This run uses the ASAP7 PDK with modified .lib files. The gates' delay, capacitance and power values were changed, so the results differ from those of the original ASAP7. The other PDK files (.lef, .gds, wire RC) are unchanged.

<file path="config.mk">
export PLATFORM = asap7
export DESIGN_NAME = adc_averager_flat
export DESIGN_NICKNAME = d
export VERILOG_FILES = /design/src/rtl/adc_averager_if.sv /design/src/rtl/adc_averager.sv /design/src/flat_wrapper.sv
export SDC_FILE = /design/constraint.sdc
export NUM_CORES = 1
export LEC_CHECK = 0
export ABC_AREA = 1
export ABC_CLOCK_PERIOD_IN_PS = 481
export BUFFER_PORTS_ARGS = -buffer_cell BUFx3_ASAP7_75t_R
export CAP_MARGIN = 40
export CORE_MARGIN = 0.75
export CORE_UTILIZATION = 62
export CORNER = TC
export DETAILED_ROUTE_END_ITERATION = 8
export HOLD_SLACK_MARGIN = 6.0
export PLACE_DENSITY = 0.82
export SLEW_MARGIN = 30
export SYNTH_ARGS = -nofsm -noshare
export SYNTH_HDL_FRONTEND = slang
export SYNTH_SLANG_ARGS = --single-unit
export TC_NLDM_LIB_FILES = /design/modified/asap7sc7p5t_AO_RVT_TT_nldm_211120.lib /design/modified/asap7sc7p5t_INVBUF_RVT_TT_nldm_220122.lib /design/modified/asap7sc7p5t_OA_RVT_TT_nldm_211120.lib /design/modified/asap7sc7p5t_SIMPLE_RVT_TT_nldm_211120.lib /design/modified/asap7sc7p5t_SEQ_RVT_TT_nldm_220123.lib
</file>
<file path="constraint.sdc">
# times in ps, capacitances in fF
create_clock -name MAX10_CLK1_50 -period 481 [get_ports MAX10_CLK1_50]
set_input_delay 72.15 -clock MAX10_CLK1_50 [delete_from_list [all_inputs] [get_ports MAX10_CLK1_50]]
set_output_delay 72.15 -clock MAX10_CLK1_50 [all_outputs]
set_load 1 [all_outputs]
</file>
<file path="src/rtl/adc_averager_if.sv">
// Sample-in / average-out bus for adc_averager.
// Signal names follow the upstream ADC stage naming.
interface adc_averager_if;
    logic        response_valid_out;
    logic [11:0] ADC_out;
    logic        clear;
    logic [11:0] avg_out;
    logic [15:0] voltage_mV;
    logic        avg_valid;
    logic        filled;

    // Upstream stage: drives samples and flushes, observes the averaged result
    modport master (
        output response_valid_out,
        output ADC_out,
        output clear,
        input  avg_out,
        input  voltage_mV,
        input  avg_valid,
        input  filled
    );

    // Averager side
    modport slave (
        input  response_valid_out,
        input  ADC_out,
        input  clear,
        output avg_out,
        output voltage_mV,
        output avg_valid,
        output filled
    );
endinterface

</file>
<file path="src/rtl/adc_averager.sv">
// Moving-window averager for a 12-bit ADC stream.
// Keeps the last 2^LOG2_DEPTH samples in a circular buffer with a running sum;
// publishes the average and its millivolt equivalent one cycle after each
// sample once the window is full.
module adc_averager #(
    parameter int unsigned LOG2_DEPTH = 4,
    parameter int unsigned VREF_MV    = 5000
) (
    input  logic          MAX10_CLK1_50,
    input  logic          reset,
    adc_averager_if.slave bus_io
);

    localparam int unsigned Depth = 1 << LOG2_DEPTH;
    localparam int unsigned PtrW  = LOG2_DEPTH;
    localparam int unsigned CntW  = LOG2_DEPTH + 1;
    localparam int unsigned SumW  = 12 + LOG2_DEPTH;

    typedef enum logic {StFilling, StRunning} state_e;

    state_e            state_q, state_d;
    logic [11:0]       buf_q [Depth];
    logic [PtrW-1:0]   wr_ptr_q, wr_ptr_d;
    logic [CntW-1:0]   count_q, count_d;
    logic [SumW-1:0]   sum_q, sum_d;
    logic              filled_q, filled_d;
    logic              pend_q, pend_d;
    logic [11:0]       avg_q, avg_d;
    logic [15:0]       volt_q, volt_d;
    logic              avg_valid_q, avg_valid_d;

    logic              accept;
    logic              fill_done;
    logic              upd_en;
    logic [11:0]       old_sample;
    logic [11:0]       avg_next;

    // FSM state register
    always_ff @(posedge MAX10_CLK1_50 or posedge reset) begin
        if (reset) begin
            state_q <= StFilling;
        end else begin
            state_q <= state_d;
        end
    end

    // FSM next state: clear always returns to filling
    always_comb begin
        state_d = state_q;
        if (bus_io.clear) begin
            state_d = StFilling;
        end else if (fill_done) begin
            state_d = StRunning;
        end
    end

    // FSM outputs: sample acceptance and averaged-result request
    always_comb begin
        // clear wins over a coincident strobe; the sample is dropped
        accept    = bus_io.response_valid_out && !bus_io.clear;
        fill_done = (state_q == StFilling) && accept && (count_q == CntW'(Depth - 1));
        upd_en    = accept && ((state_q == StRunning) || fill_done);
    end

    // Window bookkeeping: pointer, fill count, running sum
    always_comb begin
        old_sample = buf_q[wr_ptr_q];
        wr_ptr_d   = wr_ptr_q;
        count_d    = count_q;
        sum_d      = sum_q;
        filled_d   = filled_q;
        pend_d     = upd_en;
        if (bus_io.clear) begin
            wr_ptr_d = '0;
            count_d  = '0;
            sum_d    = '0;
            filled_d = 1'b0;
        end else if (accept) begin
            wr_ptr_d = wr_ptr_q + PtrW'(1);
            if (state_q == StFilling) begin
                // Buffer slots are untouched until written, so stale data never enters the sum
                count_d = count_q + CntW'(1);
                sum_d   = sum_q + SumW'(bus_io.ADC_out);
                if (fill_done) begin
                    filled_d = 1'b1;
                end
            end else begin
                sum_d = sum_q + SumW'(bus_io.ADC_out) - SumW'(old_sample);
            end
        end
    end

    // Window state registers
    always_ff @(posedge MAX10_CLK1_50 or posedge reset) begin
        if (reset) begin
            wr_ptr_q <= '0;
            count_q  <= '0;
            sum_q    <= '0;
            filled_q <= 1'b0;
            pend_q   <= 1'b0;
        end else begin
            wr_ptr_q <= wr_ptr_d;
            count_q  <= count_d;
            sum_q    <= sum_d;
            filled_q <= filled_d;
            pend_q   <= pend_d;
        end
    end

    // Sample buffer; contents are never reset
    always_ff @(posedge MAX10_CLK1_50) begin
        if (accept) begin
            buf_q[wr_ptr_q] <= bus_io.ADC_out;
        end
    end

    // Result computation from the sum registered on the previous edge
    always_comb begin
        avg_next    = sum_q[LOG2_DEPTH +: 12];
        avg_d       = avg_q;
        volt_d      = volt_q;
        avg_valid_d = pend_q;
        if (pend_q) begin
            avg_d  = avg_next;
            volt_d = 16'((44'(avg_next) * 44'(VREF_MV)) >> 12);
        end
    end

    // Result registers; hold between updates
    always_ff @(posedge MAX10_CLK1_50 or posedge reset) begin
        if (reset) begin
            avg_q       <= '0;
            volt_q      <= '0;
            avg_valid_q <= 1'b0;
        end else begin
            avg_q       <= avg_d;
            volt_q      <= volt_d;
            avg_valid_q <= avg_valid_d;
        end
    end

    // Drive bus outputs
    always_comb begin
        bus_io.avg_out    = avg_q;
        bus_io.voltage_mV = volt_q;
        bus_io.avg_valid  = avg_valid_q;
        bus_io.filled     = filled_q;
    end

endmodule

</file>
<file path="src/flat_wrapper.sv">
// flat-port wrapper written by rule: the top's interface ports become plain ports
module adc_averager_flat 
#(
    parameter int unsigned LOG2_DEPTH = 4,
    parameter int unsigned VREF_MV    = 5000
)
  (MAX10_CLK1_50, reset, bus_io_response_valid_out, bus_io_ADC_out, bus_io_clear, bus_io_avg_out, bus_io_voltage_mV, bus_io_avg_valid, bus_io_filled);
  adc_averager_if bus_io_i ();
  input  logic MAX10_CLK1_50;
  input  logic reset;
  input wire logic [$bits(bus_io_i.response_valid_out)-1:0] bus_io_response_valid_out;
  input wire logic [$bits(bus_io_i.ADC_out)-1:0] bus_io_ADC_out;
  input wire logic [$bits(bus_io_i.clear)-1:0] bus_io_clear;
  output wire logic [$bits(bus_io_i.avg_out)-1:0] bus_io_avg_out;
  output wire logic [$bits(bus_io_i.voltage_mV)-1:0] bus_io_voltage_mV;
  output wire logic [$bits(bus_io_i.avg_valid)-1:0] bus_io_avg_valid;
  output wire logic [$bits(bus_io_i.filled)-1:0] bus_io_filled;
  assign bus_io_i.response_valid_out = bus_io_response_valid_out;
  assign bus_io_i.ADC_out = bus_io_ADC_out;
  assign bus_io_i.clear = bus_io_clear;
  assign bus_io_avg_out = bus_io_i.avg_out;
  assign bus_io_voltage_mV = bus_io_i.voltage_mV;
  assign bus_io_avg_valid = bus_io_i.avg_valid;
  assign bus_io_filled = bus_io_i.filled;
  adc_averager #(.LOG2_DEPTH(LOG2_DEPTH), .VREF_MV(VREF_MV)) u_core (.MAX10_CLK1_50(MAX10_CLK1_50), .reset(reset), .bus_io(bus_io_i));
endmodule
</file>
<file path="asap7_excerpts/config.mk">
# From asap7/config.mk (excerpt)
# A value set with ?= is a default, which the design's own settings replace.
export DONT_USE_CELLS          = *x1p*_ASAP7* *xp*_ASAP7*
export DONT_USE_CELLS          += SDF* ICG*
export MIN_ROUTING_LAYER       ?= M2
export MIN_CLK_ROUTING_LAYER   ?= M4
export MAX_ROUTING_LAYER       ?= M7
</file>
<file path="asap7_excerpts/tech.lef">
# From asap7/lef/asap7_tech_1x_201209.lef (excerpt)
LAYER M1
  TYPE ROUTING ;
  DIRECTION VERTICAL ;
  PITCH 0.036 ;
  WIDTH 0.018 ;
END M1
LAYER M2
  TYPE ROUTING ;
  DIRECTION HORIZONTAL ;
  WIDTH 0.018 ;
  PITCH 0.045 0.036 ;
END M2
LAYER M3
  TYPE ROUTING ;
  DIRECTION VERTICAL ;
  PITCH 0.036 ;
  WIDTH 0.018 ;
END M3
LAYER M4
  TYPE ROUTING ;
  DIRECTION HORIZONTAL ;
  PITCH 0.048 ;
  WIDTH 0.024 ;
END M4
LAYER M5
  TYPE ROUTING ;
  DIRECTION VERTICAL ;
  PITCH 0.048 ;
  WIDTH 0.024 ;
END M5
LAYER M6
  TYPE ROUTING ;
  DIRECTION HORIZONTAL ;
  PITCH 0.064 ;
  WIDTH 0.032 ;
END M6
LAYER M7
  TYPE ROUTING ;
  DIRECTION VERTICAL ;
  PITCH 0.064 ;
  WIDTH 0.032 ;
  TYPE ROUTING ;
  DIRECTION VERTICAL ;
END M7
# From asap7/lef/asap7sc7p5t_28_R_1x_220121a.lef (excerpt)
SITE asap7sc7p5t
  CLASS CORE ;
  SIZE 0.054 BY 0.270 ;
END asap7sc7p5t
</file>
<file path="asap7_excerpts/setRC.tcl">
# From asap7/setRC.tcl (excerpt)
# Resistance in kohm and capacitance in fF, per um of wire. Final timing uses extracted values instead.
set_layer_rc -layer M2 -resistance 4.62311E-02 -capacitance 1.84542E-01
set_layer_rc -layer M3 -resistance 3.63251E-02 -capacitance 1.53955E-01
set_layer_rc -layer M4 -resistance 2.03083E-02 -capacitance 1.89434E-01
set_layer_rc -layer M5 -resistance 1.93005E-02 -capacitance 1.71593E-01
set_layer_rc -layer M6 -resistance 1.18619E-02 -capacitance 1.76146E-01
set_layer_rc -layer M7 -resistance 1.25311E-02 -capacitance 1.47030E-01
set_wire_rc -signal -resistance 3.23151E-02 -capacitance 1.73323E-01
set_wire_rc -clock -resistance 5.13971E-02 -capacitance 1.44549E-01
</file>
<file path="asap7_excerpts/modified/cells.lib">
/* modified .lib (not the original values) */
/* An excerpt, not the whole library; the values are the modified ones that the flow read. Cells:
   for some kinds of gate, the type with the most instances after synthesis. It also covers part of
   the worst setup path after layout. Some of that path's arcs have their delay table, with only the
   index points near the path's slews and loads. Where several tables fit an arc's edges, the
   slowest sets its delay; tables that set no delay on this path are left out. Further tables are
   examples, with their first few index points only. All files have the units and conditions of the
   first. Other cells, attributes and tables are omitted. */
/* /design/modified/asap7sc7p5t_AO_RVT_TT_nldm_211120.lib (modified) */
library (asap7sc7p5t_AO_RVT_TT_nldm_211120) {
  delay_model : table_lookup;
  capacitive_load_unit (1,ff);
  leakage_power_unit : "1pW";
  time_unit : "1ps";
  voltage_unit : "1V";
  input_threshold_pct_fall : 50;
  input_threshold_pct_rise : 50;
  nom_voltage : 0.7;
  output_threshold_pct_fall : 50;
  output_threshold_pct_rise : 50;
  slew_lower_threshold_pct_fall : 10;
  slew_lower_threshold_pct_rise : 10;
  slew_upper_threshold_pct_fall : 90;
  slew_upper_threshold_pct_rise : 90;
  lu_table_template (delay_template_7x7_x1) {
    variable_1 : input_net_transition;
    variable_2 : total_output_net_capacitance;
  }
  power_lut_template (power_template_7x7_x1) {
    variable_1 : input_transition_time;
    variable_2 : total_output_net_capacitance;
  }
  cell (AO21x1_ASAP7_75t_R) {
    area : 0.08748;
    leakage_power () {
      value : 172.293;
    }
    pin (Y) {
      direction : output;
      function : "(A1 * A2) + (B)";
      internal_power () {
        related_pin : "B";
        when : "(!A1 * !A2)";
        rise_power (power_template_7x7_x1) {
          index_1 ("5, 10");
          index_2 ("0.72, 1.44");
          values ( \
            "0.109158, 0.113536", \
            "0.104665, 0.108796" \
          );
        }
      }
    }
    pin (A1) {
      direction : input;
      capacitance : 0.533784;
    }
    pin (A2) {
      direction : input;
      capacitance : 0.547219;
    }
    pin (B) {
      direction : input;
      capacitance : 0.547908;
    }
  }
  cell (AOI21x1_ASAP7_75t_R) {
    area : 0.11664;
    pin (Y) {
      direction : output;
      function : "(!A1 * !B) + (!A2 * !B)";
      timing () {
        related_pin : "A1";
        timing_sense : negative_unate;
        timing_type : combinational;
        cell_fall (delay_template_7x7_x1) {
          index_1 ("5, 10");
          index_2 ("0.72, 1.44, 2.88, 5.76");
          values ( \
            "4.64519, 5.87476, 8.28234, 13.0557", \
            "5.56489, 6.77399, 9.19735, 13.9684" \
          );
        }
      }
    }
    pin (A1) {
      direction : input;
      capacitance : 1.06802;
    }
    pin (A2) {
      direction : input;
      capacitance : 0.924757;
    }
    pin (B) {
      direction : input;
      capacitance : 1.089;
    }
  }
}
/* /design/modified/asap7sc7p5t_INVBUF_RVT_TT_nldm_220122.lib (modified) */
library (asap7sc7p5t_INVBUF_RVT_TT_nldm_211120) {
  lu_table_template (delay_template_7x7_x1) {
    variable_1 : input_net_transition;
    variable_2 : total_output_net_capacitance;
  }
  cell (BUFx2_ASAP7_75t_R) {
    area : 0.0729;
    leakage_power () {
      value : 144.612;
    }
    pin (Y) {
      direction : output;
      function : "A";
      timing () {
        related_pin : "A";
        timing_sense : positive_unate;
        timing_type : combinational;
        cell_rise (delay_template_7x7_x1) {
          index_1 ("5, 10");
          index_2 ("1.44, 2.88");
          values ( \
            "12.3402, 14.7562", \
            "13.6355, 16.0008" \
          );
        }
      }
    }
    pin (A) {
      direction : input;
      capacitance : 0.55565;
    }
  }
  cell (INVx1_ASAP7_75t_R) {
    area : 0.04374;
    leakage_power () {
      value : 80.8309;
    }
    pin (Y) {
      direction : output;
      function : "!A";
      timing () {
        related_pin : "A";
        timing_sense : negative_unate;
        timing_type : combinational;
        cell_rise (delay_template_7x7_x1) {
          index_1 ("5, 10");
          index_2 ("0.72, 1.44, 2.88");
          values ( \
            "5.18036, 7.38094, 11.6816", \
            "6.52452, 8.71193, 12.9847" \
          );
        }
      }
    }
    pin (A) {
      direction : input;
      capacitance : 0.570334;
    }
  }
}
/* /design/modified/asap7sc7p5t_OA_RVT_TT_nldm_211120.lib (modified) */
library (asap7sc7p5t_OA_RVT_TT_nldm_211120) {
  lu_table_template (delay_template_7x7_x1) {
    variable_1 : input_net_transition;
    variable_2 : total_output_net_capacitance;
  }
  cell (OA21x2_ASAP7_75t_R) {
    area : 0.10206;
    leakage_power () {
      value : 204.495;
    }
    pin (Y) {
      direction : output;
      function : "(A1 * B) + (A2 * B)";
      timing () {
        related_pin : "B";
        timing_sense : positive_unate;
        timing_type : combinational;
        when : "(A1 * !A2)";
        cell_rise (delay_template_7x7_x1) {
          index_1 ("5, 10, 20");
          index_2 ("1.44, 2.88");
          values ( \
            "19.6135, 22.9235", \
            "20.6492, 23.9576", \
            "22.7092, 26.0123" \
          );
        }
      }
    }
    pin (A1) {
      direction : input;
      capacitance : 0.587965;
    }
    pin (A2) {
      direction : input;
      capacitance : 0.619984;
    }
    pin (B) {
      direction : input;
      capacitance : 0.607013;
    }
  }
}
/* /design/modified/asap7sc7p5t_SIMPLE_RVT_TT_nldm_211120.lib (modified) */
library (asap7sc7p5t_SIMPLE_RVT_TT_nldm_211120) {
  lu_table_template (delay_template_7x7_x1) {
    variable_1 : input_net_transition;
    variable_2 : total_output_net_capacitance;
  }
  power_lut_template (power_template_7x7_x1) {
    variable_1 : input_transition_time;
    variable_2 : total_output_net_capacitance;
  }
  cell (AND2x2_ASAP7_75t_R) {
    area : 0.08748;
    pin (Y) {
      direction : output;
      function : "(A * B)";
      timing () {
        related_pin : "B";
        timing_sense : positive_unate;
        timing_type : combinational;
        cell_rise (delay_template_7x7_x1) {
          index_1 ("10, 20");
          index_2 ("1.44, 2.88, 5.76");
          values ( \
            "11.3627, 13.3096, 16.6957", \
            "13.0087, 14.9412, 18.3373" \
          );
        }
      }
    }
    pin (A) {
      direction : input;
      capacitance : 0.401161;
    }
    pin (B) {
      direction : input;
      capacitance : 0.436847;
    }
  }
  cell (AND3x1_ASAP7_75t_R) {
    area : 0.08748;
    leakage_power () {
      value : 151.14;
    }
    pin (Y) {
      direction : output;
      function : "(A * B * C)";
    }
    pin (A) {
      direction : input;
      capacitance : 0.489497;
    }
    pin (B) {
      direction : input;
      capacitance : 0.459002;
    }
    pin (C) {
      direction : input;
      capacitance : 0.458401;
    }
  }
  cell (FAx1_ASAP7_75t_R) {
    area : 0.20412;
    leakage_power () {
      value : 343.746;
    }
    pin (CON) {
      direction : output;
      function : "(!A * !B) + (!A * !CI) + (!B * !CI)";
    }
    pin (SN) {
      direction : output;
      function : "(A * B * !CI) + (A * !B * CI) + (!A * B * CI) + (!A * !B * !CI)";
      timing () {
        related_pin : "CI";
        timing_sense : non_unate;
        timing_type : combinational;
        cell_fall (delay_template_7x7_x1) {
          index_1 ("5, 10, 20, 40, 80, 160");
          index_2 ("1.44, 2.88");
          values ( \
            "27.7727, 42.6416", \
            "28.4998, 43.4519", \
            "30.0838, 45.237", \
            "33.5256, 48.6595", \
            "39.8926, 55.6666", \
            "49.5717, 67.7738" \
          );
        }
      }
    }
    pin (A) {
      direction : input;
      capacitance : 2.101;
    }
    pin (B) {
      direction : input;
      capacitance : 2.29622;
    }
    pin (CI) {
      direction : input;
      capacitance : 1.71863;
    }
  }
  cell (NAND2x1_ASAP7_75t_R) {
    area : 0.08748;
    leakage_power () {
      value : 117.694;
    }
    pin (Y) {
      direction : output;
      function : "(!A) + (!B)";
      timing () {
        related_pin : "A";
        timing_sense : negative_unate;
        timing_type : combinational;
        cell_rise (delay_template_7x7_x1) {
          index_1 ("5, 10, 20");
          index_2 ("0.72, 1.44");
          values ( \
            "6.95266, 8.93867", \
            "8.10197, 10.1532", \
            "10.553, 12.5655" \
          );
        }
      }
    }
    pin (A) {
      direction : input;
      capacitance : 0.950576;
    }
    pin (B) {
      direction : input;
      capacitance : 0.950718;
    }
  }
  cell (NOR2x1_ASAP7_75t_R) {
    area : 0.08748;
    leakage_power () {
      value : 141.969;
    }
    pin (Y) {
      direction : output;
      function : "(!A * !B)";
      timing () {
        related_pin : "B";
        timing_sense : negative_unate;
        timing_type : combinational;
        cell_rise (delay_template_7x7_x1) {
          index_1 ("10, 20");
          index_2 ("2.88, 5.76");
          values ( \
            "11.7583, 18.949", \
            "13.8387, 21.0539" \
          );
        }
      }
      internal_power () {
        related_pin : "B";
        rise_power (power_template_7x7_x1) {
          index_1 ("5, 10");
          index_2 ("0.72, 1.44");
          values ( \
            "0.383176, 0.390686", \
            "0.371028, 0.382583" \
          );
        }
      }
    }
    pin (A) {
      direction : input;
      capacitance : 0.881197;
    }
    pin (B) {
      direction : input;
      capacitance : 0.895118;
    }
  }
  cell (OR2x2_ASAP7_75t_R) {
    area : 0.08748;
    pin (Y) {
      direction : output;
      function : "(A) + (B)";
      timing () {
        related_pin : "B";
        timing_sense : positive_unate;
        timing_type : combinational;
        cell_rise (delay_template_7x7_x1) {
          index_1 ("5, 10, 20");
          index_2 ("1.44, 2.88");
          values ( \
            "9.47799, 11.2784", \
            "10.3785, 12.2105", \
            "12.1541, 13.9379" \
          );
        }
      }
    }
    pin (A) {
      direction : input;
      capacitance : 0.511784;
    }
    pin (B) {
      direction : input;
      capacitance : 0.525972;
    }
  }
  cell (OR3x1_ASAP7_75t_R) {
    area : 0.08748;
    leakage_power () {
      value : 101.75;
    }
    pin (Y) {
      direction : output;
      function : "(A) + (B) + (C)";
    }
    pin (A) {
      direction : input;
      capacitance : 0.597424;
    }
    pin (B) {
      direction : input;
      capacitance : 0.558593;
    }
    pin (C) {
      direction : input;
      capacitance : 0.558881;
    }
  }
  cell (TIEHIx1_ASAP7_75t_R) {
    area : 0.04374;
    leakage_power () {
      value : 0.885601;
    }
    pin (H) {
      direction : output;
      function : "1";
    }
  }
  cell (XNOR2x2_ASAP7_75t_R) {
    area : 0.16038;
    pin (Y) {
      direction : output;
      function : "(A * B) + (!A * !B)";
      timing () {
        related_pin : "B";
        timing_sense : negative_unate;
        timing_type : combinational;
        when : "!A";
        cell_fall (delay_template_7x7_x1) {
          index_1 ("5, 10");
          index_2 ("1.44, 2.88");
          values ( \
            "19.4538, 21.5368", \
            "20.2995, 22.3632" \
          );
        }
      }
    }
    pin (A) {
      direction : input;
      capacitance : 1.01156;
    }
    pin (B) {
      direction : input;
      capacitance : 0.977962;
    }
  }
  cell (XOR2x2_ASAP7_75t_R) {
    area : 0.16038;
    leakage_power () {
      value : 193.829;
    }
    pin (Y) {
      direction : output;
      function : "(A * !B) + (!A * B)";
    }
    pin (A) {
      direction : input;
      capacitance : 0.95767;
    }
    pin (B) {
      direction : input;
      capacitance : 1.01091;
    }
  }
}
/* /design/modified/asap7sc7p5t_SEQ_RVT_TT_nldm_220123.lib (modified) */
library (asap7sc7p5t_SEQ_RVT_TT_nldm_220123) {
  lu_table_template (delay_template_7x7) {
    variable_1 : input_net_transition;
    variable_2 : total_output_net_capacitance;
  }
  power_lut_template (passive_power_template_7x1) {
    variable_1 : input_transition_time;
  }
  cell (DFFASRHQNx1_ASAP7_75t_R) {
    area : 0.37908;
    pin (QN) {
      direction : output;
      function : "IQN";
      timing () {
        related_pin : "CLK";
        timing_sense : non_unate;
        timing_type : rising_edge;
        cell_rise (delay_template_7x7) {
          index_1 ("5, 10, 20");
          index_2 ("5.76, 11.52, 23.04");
          values ( \
            "48.2563, 63.0661, 91.1285", \
            "49.3114, 64.1214, 92.1832", \
            "51.3602, 66.1826, 94.1492" \
          );
        }
      }
    }
    pin (CLK) {
      direction : input;
      capacitance : 0.370319;
    }
    pin (D) {
      direction : input;
      capacitance : 0.449343;
    }
    pin (RESETN) {
      direction : input;
      capacitance : 0.591832;
    }
    pin (SETN) {
      direction : input;
      capacitance : 0.86356;
    }
    ff (IQN,IQNN) {
      clear : "!SETN";
      clocked_on : "CLK";
      next_state : "!D";
      preset : "!RESETN";
    }
  }
  cell (DFFHQNx1_ASAP7_75t_R) {
    area : 0.2916;
    leakage_power () {
      value : 356.092;
    }
    pin (QN) {
      direction : output;
      function : "IQN";
    }
    pin (CLK) {
      direction : input;
      capacitance : 0.379789;
      internal_power () {
        when : "(!D * !QN)";
        fall_power (passive_power_template_7x1) {
          index_1 ("5, 10");
          values ( \
            "0.648436, 0.644558" \
          );
        }
      }
    }
    pin (D) {
      direction : input;
      capacitance : 0.447058;
    }
    ff (IQN,IQNN) {
      clocked_on : "CLK";
      next_state : "!D";
    }
  }
}
</file>
# results with the modified .lib
### Word-level counts from Yosys, hierarchy flattened

Memory sizes are Yosys's and may differ from the RTL's.
Index checks and enable logic that the tools add are counted.

* bits in registers: 54
* output and inout bits: 30
* bits in writable memories: 192
* logic and storage cells: 43
* bits of input ports: 16
* memories: 1

* multiply operators: 1
* reductions and logical operators: 10
* equality and inequality tests: 2
* add/subtract/negate cells: 4
* muxes and demuxes: 15
* bitwise operators: 1

Memories
* u_core.buf_q: words 16, bits a word 12, rd ports 1, clocked after Yosys merged registers in 0, write ports 1, line adc_averager.sv:22 `logic [11:0] buf_q [Depth];`

Operators by type and width (number)
* $mux W16: 3
* $mul A12 B10 Y22 const B: 1
* $add A16 B12 Y16: 1
* $sub A16 B12 Y16: 1
* $mux W5: 3
* $mux W4: 2
* $mux W1: 7
* $add A5 B1 Y5 const B: 1
* $eq A5 B4 Y1 const B: 1
* $add A4 B1 Y4 const B: 1
* $logic_and A1 B1 Y1: 4
* $reduce_bool A2 Y1: 2
* $reduce_and A3 Y1: 1
* $ne A2 B2 Y1 const B: 1
* $reduce_and A2 Y1: 1
* $logic_not A1 Y1: 1
* $logic_or A1 B1 Y1: 1
* $not A1 Y1: 1

### Logic depth before layout (Yosys ltp)

* depth in word-level cells: 8
* mapped depth: 23
* depth with buffers taken out: 20

### Worst setup path before layout

No wires, ideal clock.

* kind: register to register
* from: reg u_core.sum_q[8]
* to: reg u_core.volt_q[5] (netlist: u_core.bus_io.voltage_mV[5])
* path slack: 133.6 ps
* period minus slack after synthesis: 347.4 ps
* data arrival time: 336.3 ps
* cell stages (with the launch flop): 15
* buffers on the path: 0
* setup time: 11.1 ps
* required time: 469.9 ps
* cells stage by stage: DFFASRHQNx1 FAx1 XOR2x2 FAx1 XOR2x2 FAx1 XOR2x2 OA21x2 AND2x2 AOI21x1 NOR2x1 OR2x2 XNOR2x2 OA21x2 INVx1

* word-level cells in the longest chain between the ends: 1

RTL lines
* start: declaration: line adc_averager.sv:25 `logic [SumW-1:0] sum_q, sum_d;`
* start signal: assignment: line adc_averager.sv:104 `sum_q <= sum_d;`
* $mul A12 B10 Y22: line adc_averager.sv:125 `volt_d = 16'((44'(avg_next) * 44'(VREF_MV)) >> 12);`
* end signal: assignment: line adc_averager.sv:137 `volt_q <= volt_d;`
* end: declaration: line adc_averager.sv:29 `logic [15:0] volt_q, volt_d;`

No other way between the ends.
A chain may end at the register's enable or synchronous reset.

### Worst setup path in the final report

* from: reg u_core.sum_q[10]
* to: reg u_core.volt_q[5] (netlist: u_core.bus_io.voltage_mV[5])

Same word-level chain as after synthesis.

### Cells and area after synthesis, for the excerpt's cell types

Instances and area
* NOR2x1: number 335, area of all instances 29.306 µm²
* INVx1: number 256, area of all instances 11.197 µm²
* AO21x1: number 246, area of all instances 21.520 µm²
* DFFHQNx1: number 192, area of all instances 55.987 µm²
* AOI21x1: number 100, area of all instances 11.664 µm²
* BUFx2: number 90, area of all instances 6.561 µm²
* NAND2x1: number 75, area of all instances 6.561 µm²
* AND3x1: number 61, area of all instances 5.336 µm²
* XOR2x2: number 60, area of all instances 9.623 µm²
* AND2x2: number 56, area of all instances 4.899 µm²
* DFFASRHQNx1: number 53, area of all instances 20.091 µm²
* OR3x1: number 41, area of all instances 3.587 µm²
* OA21x2: number 29, area of all instances 2.960 µm²
* FAx1: number 23, area of all instances 4.695 µm²
* XNOR2x2: number 18, area of all instances 2.887 µm²
* OR2x2: number 14, area of all instances 1.225 µm²
* TIEHIx1: number 1, area of all instances 0.044 µm²
* other types (29): number 186, area of all instances 24.553 µm²
* all cells: number 1836, area of all instances 222.695 µm²

### Cell delays on the worst setup path of the routed design

Loads are pin plus wire capacitance. Wire resistance can move a delay away from a plain table lookup.

* kind: register to register
* launch clock arrival: 70.5 ps

Arcs
* DFFASRHQNx1: timing arc CLK -> QN, edges rise -> rise, input wire delay 0.0 ps, input transition 10.9 ps, output load 12.41 fF, arc delay 65.4 ps, arrival at the output 135.9 ps
* FAx1: timing arc CI -> SN, edges rise -> fall, input wire delay 2.3 ps, input transition 76.4 ps, output load 2.20 fF, arc delay 47.2 ps, arrival at the output 185.3 ps
* XOR2x2: timing arc B -> Y, edges fall -> rise, input wire delay 0.2 ps, input transition 38.9 ps, output load 1.84 fF, arc delay 25.2 ps, arrival at the output 210.7 ps
* FAx1: timing arc CI -> SN, edges rise -> fall, input wire delay 0.1 ps, input transition 8.7 ps, output load 2.40 fF, arc delay 37.4 ps, arrival at the output 248.3 ps
* XOR2x2: timing arc B -> Y, edges fall -> rise, input wire delay 0.4 ps, input transition 41.2 ps, output load 1.87 fF, arc delay 25.6 ps, arrival at the output 274.3 ps
* FAx1: timing arc CI -> SN, edges rise -> fall, input wire delay 0.2 ps, input transition 8.6 ps, output load 2.09 fF, arc delay 34.6 ps, arrival at the output 309.0 ps
* XOR2x2: timing arc B -> Y, edges fall -> rise, input wire delay 0.2 ps, input transition 36.2 ps, output load 1.33 fF, arc delay 24.0 ps, arrival at the output 333.3 ps
* OA21x2: timing arc B -> Y, edges rise -> rise, input wire delay 0.1 ps, input transition 7.1 ps, output load 1.27 fF, arc delay 19.6 ps, arrival at the output 353.0 ps
* AND2x2: timing arc B -> Y, edges rise -> rise, input wire delay 0.1 ps, input transition 10.5 ps, output load 1.26 fF, arc delay 11.2 ps, arrival at the output 364.3 ps
* AOI21x1: timing arc A1 -> Y, edges rise -> fall, input wire delay 0.1 ps, input transition 6.0 ps, output load 2.06 fF, arc delay 7.0 ps, arrival at the output 371.5 ps
* NOR2x1: timing arc B -> Y, edges fall -> rise, input wire delay 0.2 ps, input transition 11.0 ps, output load 2.97 fF, arc delay 12.1 ps, arrival at the output 383.7 ps
* OR2x2: timing arc B -> Y, edges rise -> rise, input wire delay 0.2 ps, input transition 19.6 ps, output load 1.07 fF, arc delay 11.6 ps, arrival at the output 395.5 ps
* XNOR2x2: timing arc B -> Y, edges rise -> fall, input wire delay 0.1 ps, input transition 5.0 ps, output load 0.64 fF, arc delay 18.3 ps, arrival at the output 413.9 ps
* OA21x2: timing arc A1 -> Y, edges fall -> fall, input wire delay 0.0 ps, input transition 5.2 ps, output load 0.58 fF, arc delay 19.7 ps, arrival at the output 433.6 ps
* INVx1: timing arc A -> Y, edges fall -> rise, input wire delay 0.0 ps, input transition 9.7 ps, output load 0.63 fF, arc delay 6.2 ps, arrival at the output 439.8 ps

* data arrival time: 439.8 ps
* required time: 539.6 ps
* path slack: 99.8 ps

# results with the modified .lib
==> results.cfg <==
[sta]
worst_clock_skew_ps = 8.040
final_hold_viol_count = 0
setup_tns_ps = 0
setup_viol = 0
slew_violations = 0
rsz0062_at_grt = no
worst_pin_slew_ps = 129.3
period_share_pct = 79.25
fmax_ghz = 2.623
relSlewSlack_pct = 59.61
period_needed_ps = 381.2

[clocking]
cts_tree = built
numCtsBuffers = 27
cts_resized = 0
htreeDepth = 1
cts_setup_buffers = 0
cts.reportedPaths.clkPinSlew_ps = 12
clk_path_buf_depth = 3
holdBufCountCts = 0
cts-root-buf = BUFx4
clock_sinks = 245
clkLatencyLatePin_ps = 74

[floorplan]
die_h_um = 20.45
pin_count = 46
start_util_pct = 63.25
rows = 69
fp.coreArea_um2 = 352.1
die_area_um2 = 418.3
die_width_um = 20.45

[synthesis]
synth_top_area_cell = DFFHQNx1
seq_area_frac_synth_pct = 34.16
synth_ff_type = DFFHQNx1
synth_async_sr_flop_share_pct = 21.63
synth_cell_types = 46
ys_top_cells_by_area = DFFHQNx1, NOR2x1, AO21x1, DFFASRHQNx1, AOI21x1
synth_area_um2 = 222.7
yosys_warnings = 1
ys_seq_elements = 245
synthCells = 1836
synth_top_area_share_pct = 25.14
synth.avg_cell_area_um2 = 0.1213

[critical_path]
end_kind = flop
critPathKind = reg2reg
path_max_fanout = 9
crit_arrival_ps = 440
r2r_slack_ps = 100
worstPathRequired_ps = 540
ff2ff_path_depth = 14
setup.worst_path.start_class = flop

[drt]
drt-total-wl_um = 4280
wl_m4_um = 511
route.m3.wl_um = 2151
drc = 0
first_pass_iters = 4
antenna_left = 0
vias = 14760
routedWlPerCell_um = 2.135
via_per_inst = 7.362
drt_iter0_drc = 354
m2Wirelength_um = 1543

[cells_and_area]
final_common_cell = NOR2x1
antenna_cells = 0
areaGrowthSynthToFinish_pct = 3.247
nets = 1887
mostFrequentLayoutCells = NOR2x1, INVx1, AO21x1
drive_gt1_share_pct = 17.19
layout.cells.non_filler = 2005

[placed_design]
gp_congestion = 0.5903
port_buffers = 42
hpwl_um = 2956
dp.cells = 1957

[global_route]
grt_pass1_wl_um = 6719
grt_pass1_vias = 13310
grt_max_degree = 54
track_usage_pct = 12.51
globalRouteOverflowTotal = 0

[hold_path]
min_path_cells = 3
hold_path_class = in2reg

[pwr]
ir_worst_vdd_v = 0.002804
power.leakage_uw = 0.2739
power_density_mw_per_mm2 = 8945

[outcome]
run_status = finished, final reports clean

[run]
max_cap_viol_count = 0
## power breakdown
| part | switching [µW] | total, µW | internal [µW] |
|---|---|---|---|
| clock network | 191 | 520 | 329 |
| logic | 360 | 747 | 387 |
| registers | 51.1 | 789 | 738 |
| total | 602 | 2060 | 1450 |
## cells in the mapped netlist, drive strengths merged, types with 4 or more instances
cell and instances:
OA21 29, NOR2 343, XNOR2 19, AND4 8
FA 23, DFFASRHQN 53, AOI22 20, AO21 247
AOI221 6, NAND3 12, AND2 58, BUF 120
NAND2 82, AND3 61, OR3 41, XOR2 64
DFFHQN 192, AO22 17, OA211 4, OR2 14
AOI21 100, AOI211 6, OAI21 8, AO32 6
INV 276, NOR3 17
## worst max-delay path: stages (launching register included)
cell	delay, ps
DFFASRHQNx1	65
FAx1	47
XOR2x2	25
FAx1	37
XOR2x2	26
FAx1	35
XOR2x2	24
OA21x2	20
AND2x2	11
AOI21x1	7
NOR2x1	12
OR2x2	12
XNOR2x2	18
OA21x2	20
INVx1	6
## path summary, 6_finish.rpt
check / to / startpoint
min in group asynchronous: u_core.count_q[1]$_DFFE_PP0P_ / reset
worst max register to register: u_core.bus_io.voltage_mV[5]$_DFFE_PP0P_ / u_core.sum_q[10]$_DFFE_PP0P_
worst min register to register: u_core.bus_io.voltage_mV[11]$_DFFE_PP0P_ / u_core.bus_io.voltage_mV[11]$_DFFE_PP0P_
worst min-delay path: u_core.wr_ptr_q[3]$_DFFE_PP0P_ / bus_io_clear
max in group asynchronous: u_core.bus_io.voltage_mV[12]$_DFFE_PP0P_ / reset
worst max-delay path: u_core.bus_io.voltage_mV[5]$_DFFE_PP0P_ / u_core.sum_q[10]$_DFFE_PP0P_
## flip-flops by register name, indices dropped and copies added, names as in the netlist
| name | cells |
|---|---|
| u_core.buf_q | 192 |
| u_core.count_q | 5 |
| u_core.bus_io.avg_out | 12 |
| u_core.wr_ptr_q | 4 |
| u_core.sum_q | 16 |
| u_core.bus_io.voltage_mV | 13 |
| u_core.state_q | 1 |
| u_core.avg_valid_d | 1 |
| u_core.bus_io.avg_valid | 1 |
## per-stage QoR
stage	total power, µW	worst slack [ps]	hold WS [ps]	utilization (%)	area (µm²)
finish	2057	99.80	22.93	65.30	229.9
global route	2112	91.88	17.99	65.30	229.9
CTS	2056	100.6	18.62	65.30	229.9
detailed placement	1547	103.5	38.59	63.31	222.9
global placement	1537	114.9	38.72	63.31	222.9
floorplan	1493	133.6	37.64	-	225.1
## cell type report
cell class	instances	area, µm²
multi-input combinational	1193	123.7
clock inverter	3	0.4520
sequential	245	76.08
fill	1836	122.2
tap	138	4.024
timing repair buffer	49	4.287
inverter	276	12.39
clock buffer	45	6.546
tie	56	2.449
## cell families (layout without fill, tap and decap cells)
family	after synthesis	count (layout)	synth area share (%)
flops	245	245	34.16
buf+inv	396	373	10.25
compound gates	444	444	20.62
xor+xnor	83	83	6.010
simple gates	640	640	26.63
fa+ha+maj	26	26	2.285
other cells	2	56	0.03928
## metal layers
layer	vias to the layer above	track usage, %	part of all wire (%)
M6	0	0	0.047
M7	-	0	0
M3	881	26.74	50
M5	3	1.807	1.7
M4	81	1.991	12
M2	8079	30.04	36
M1	5717	-	-
Power figures use the tool's default switching activity.
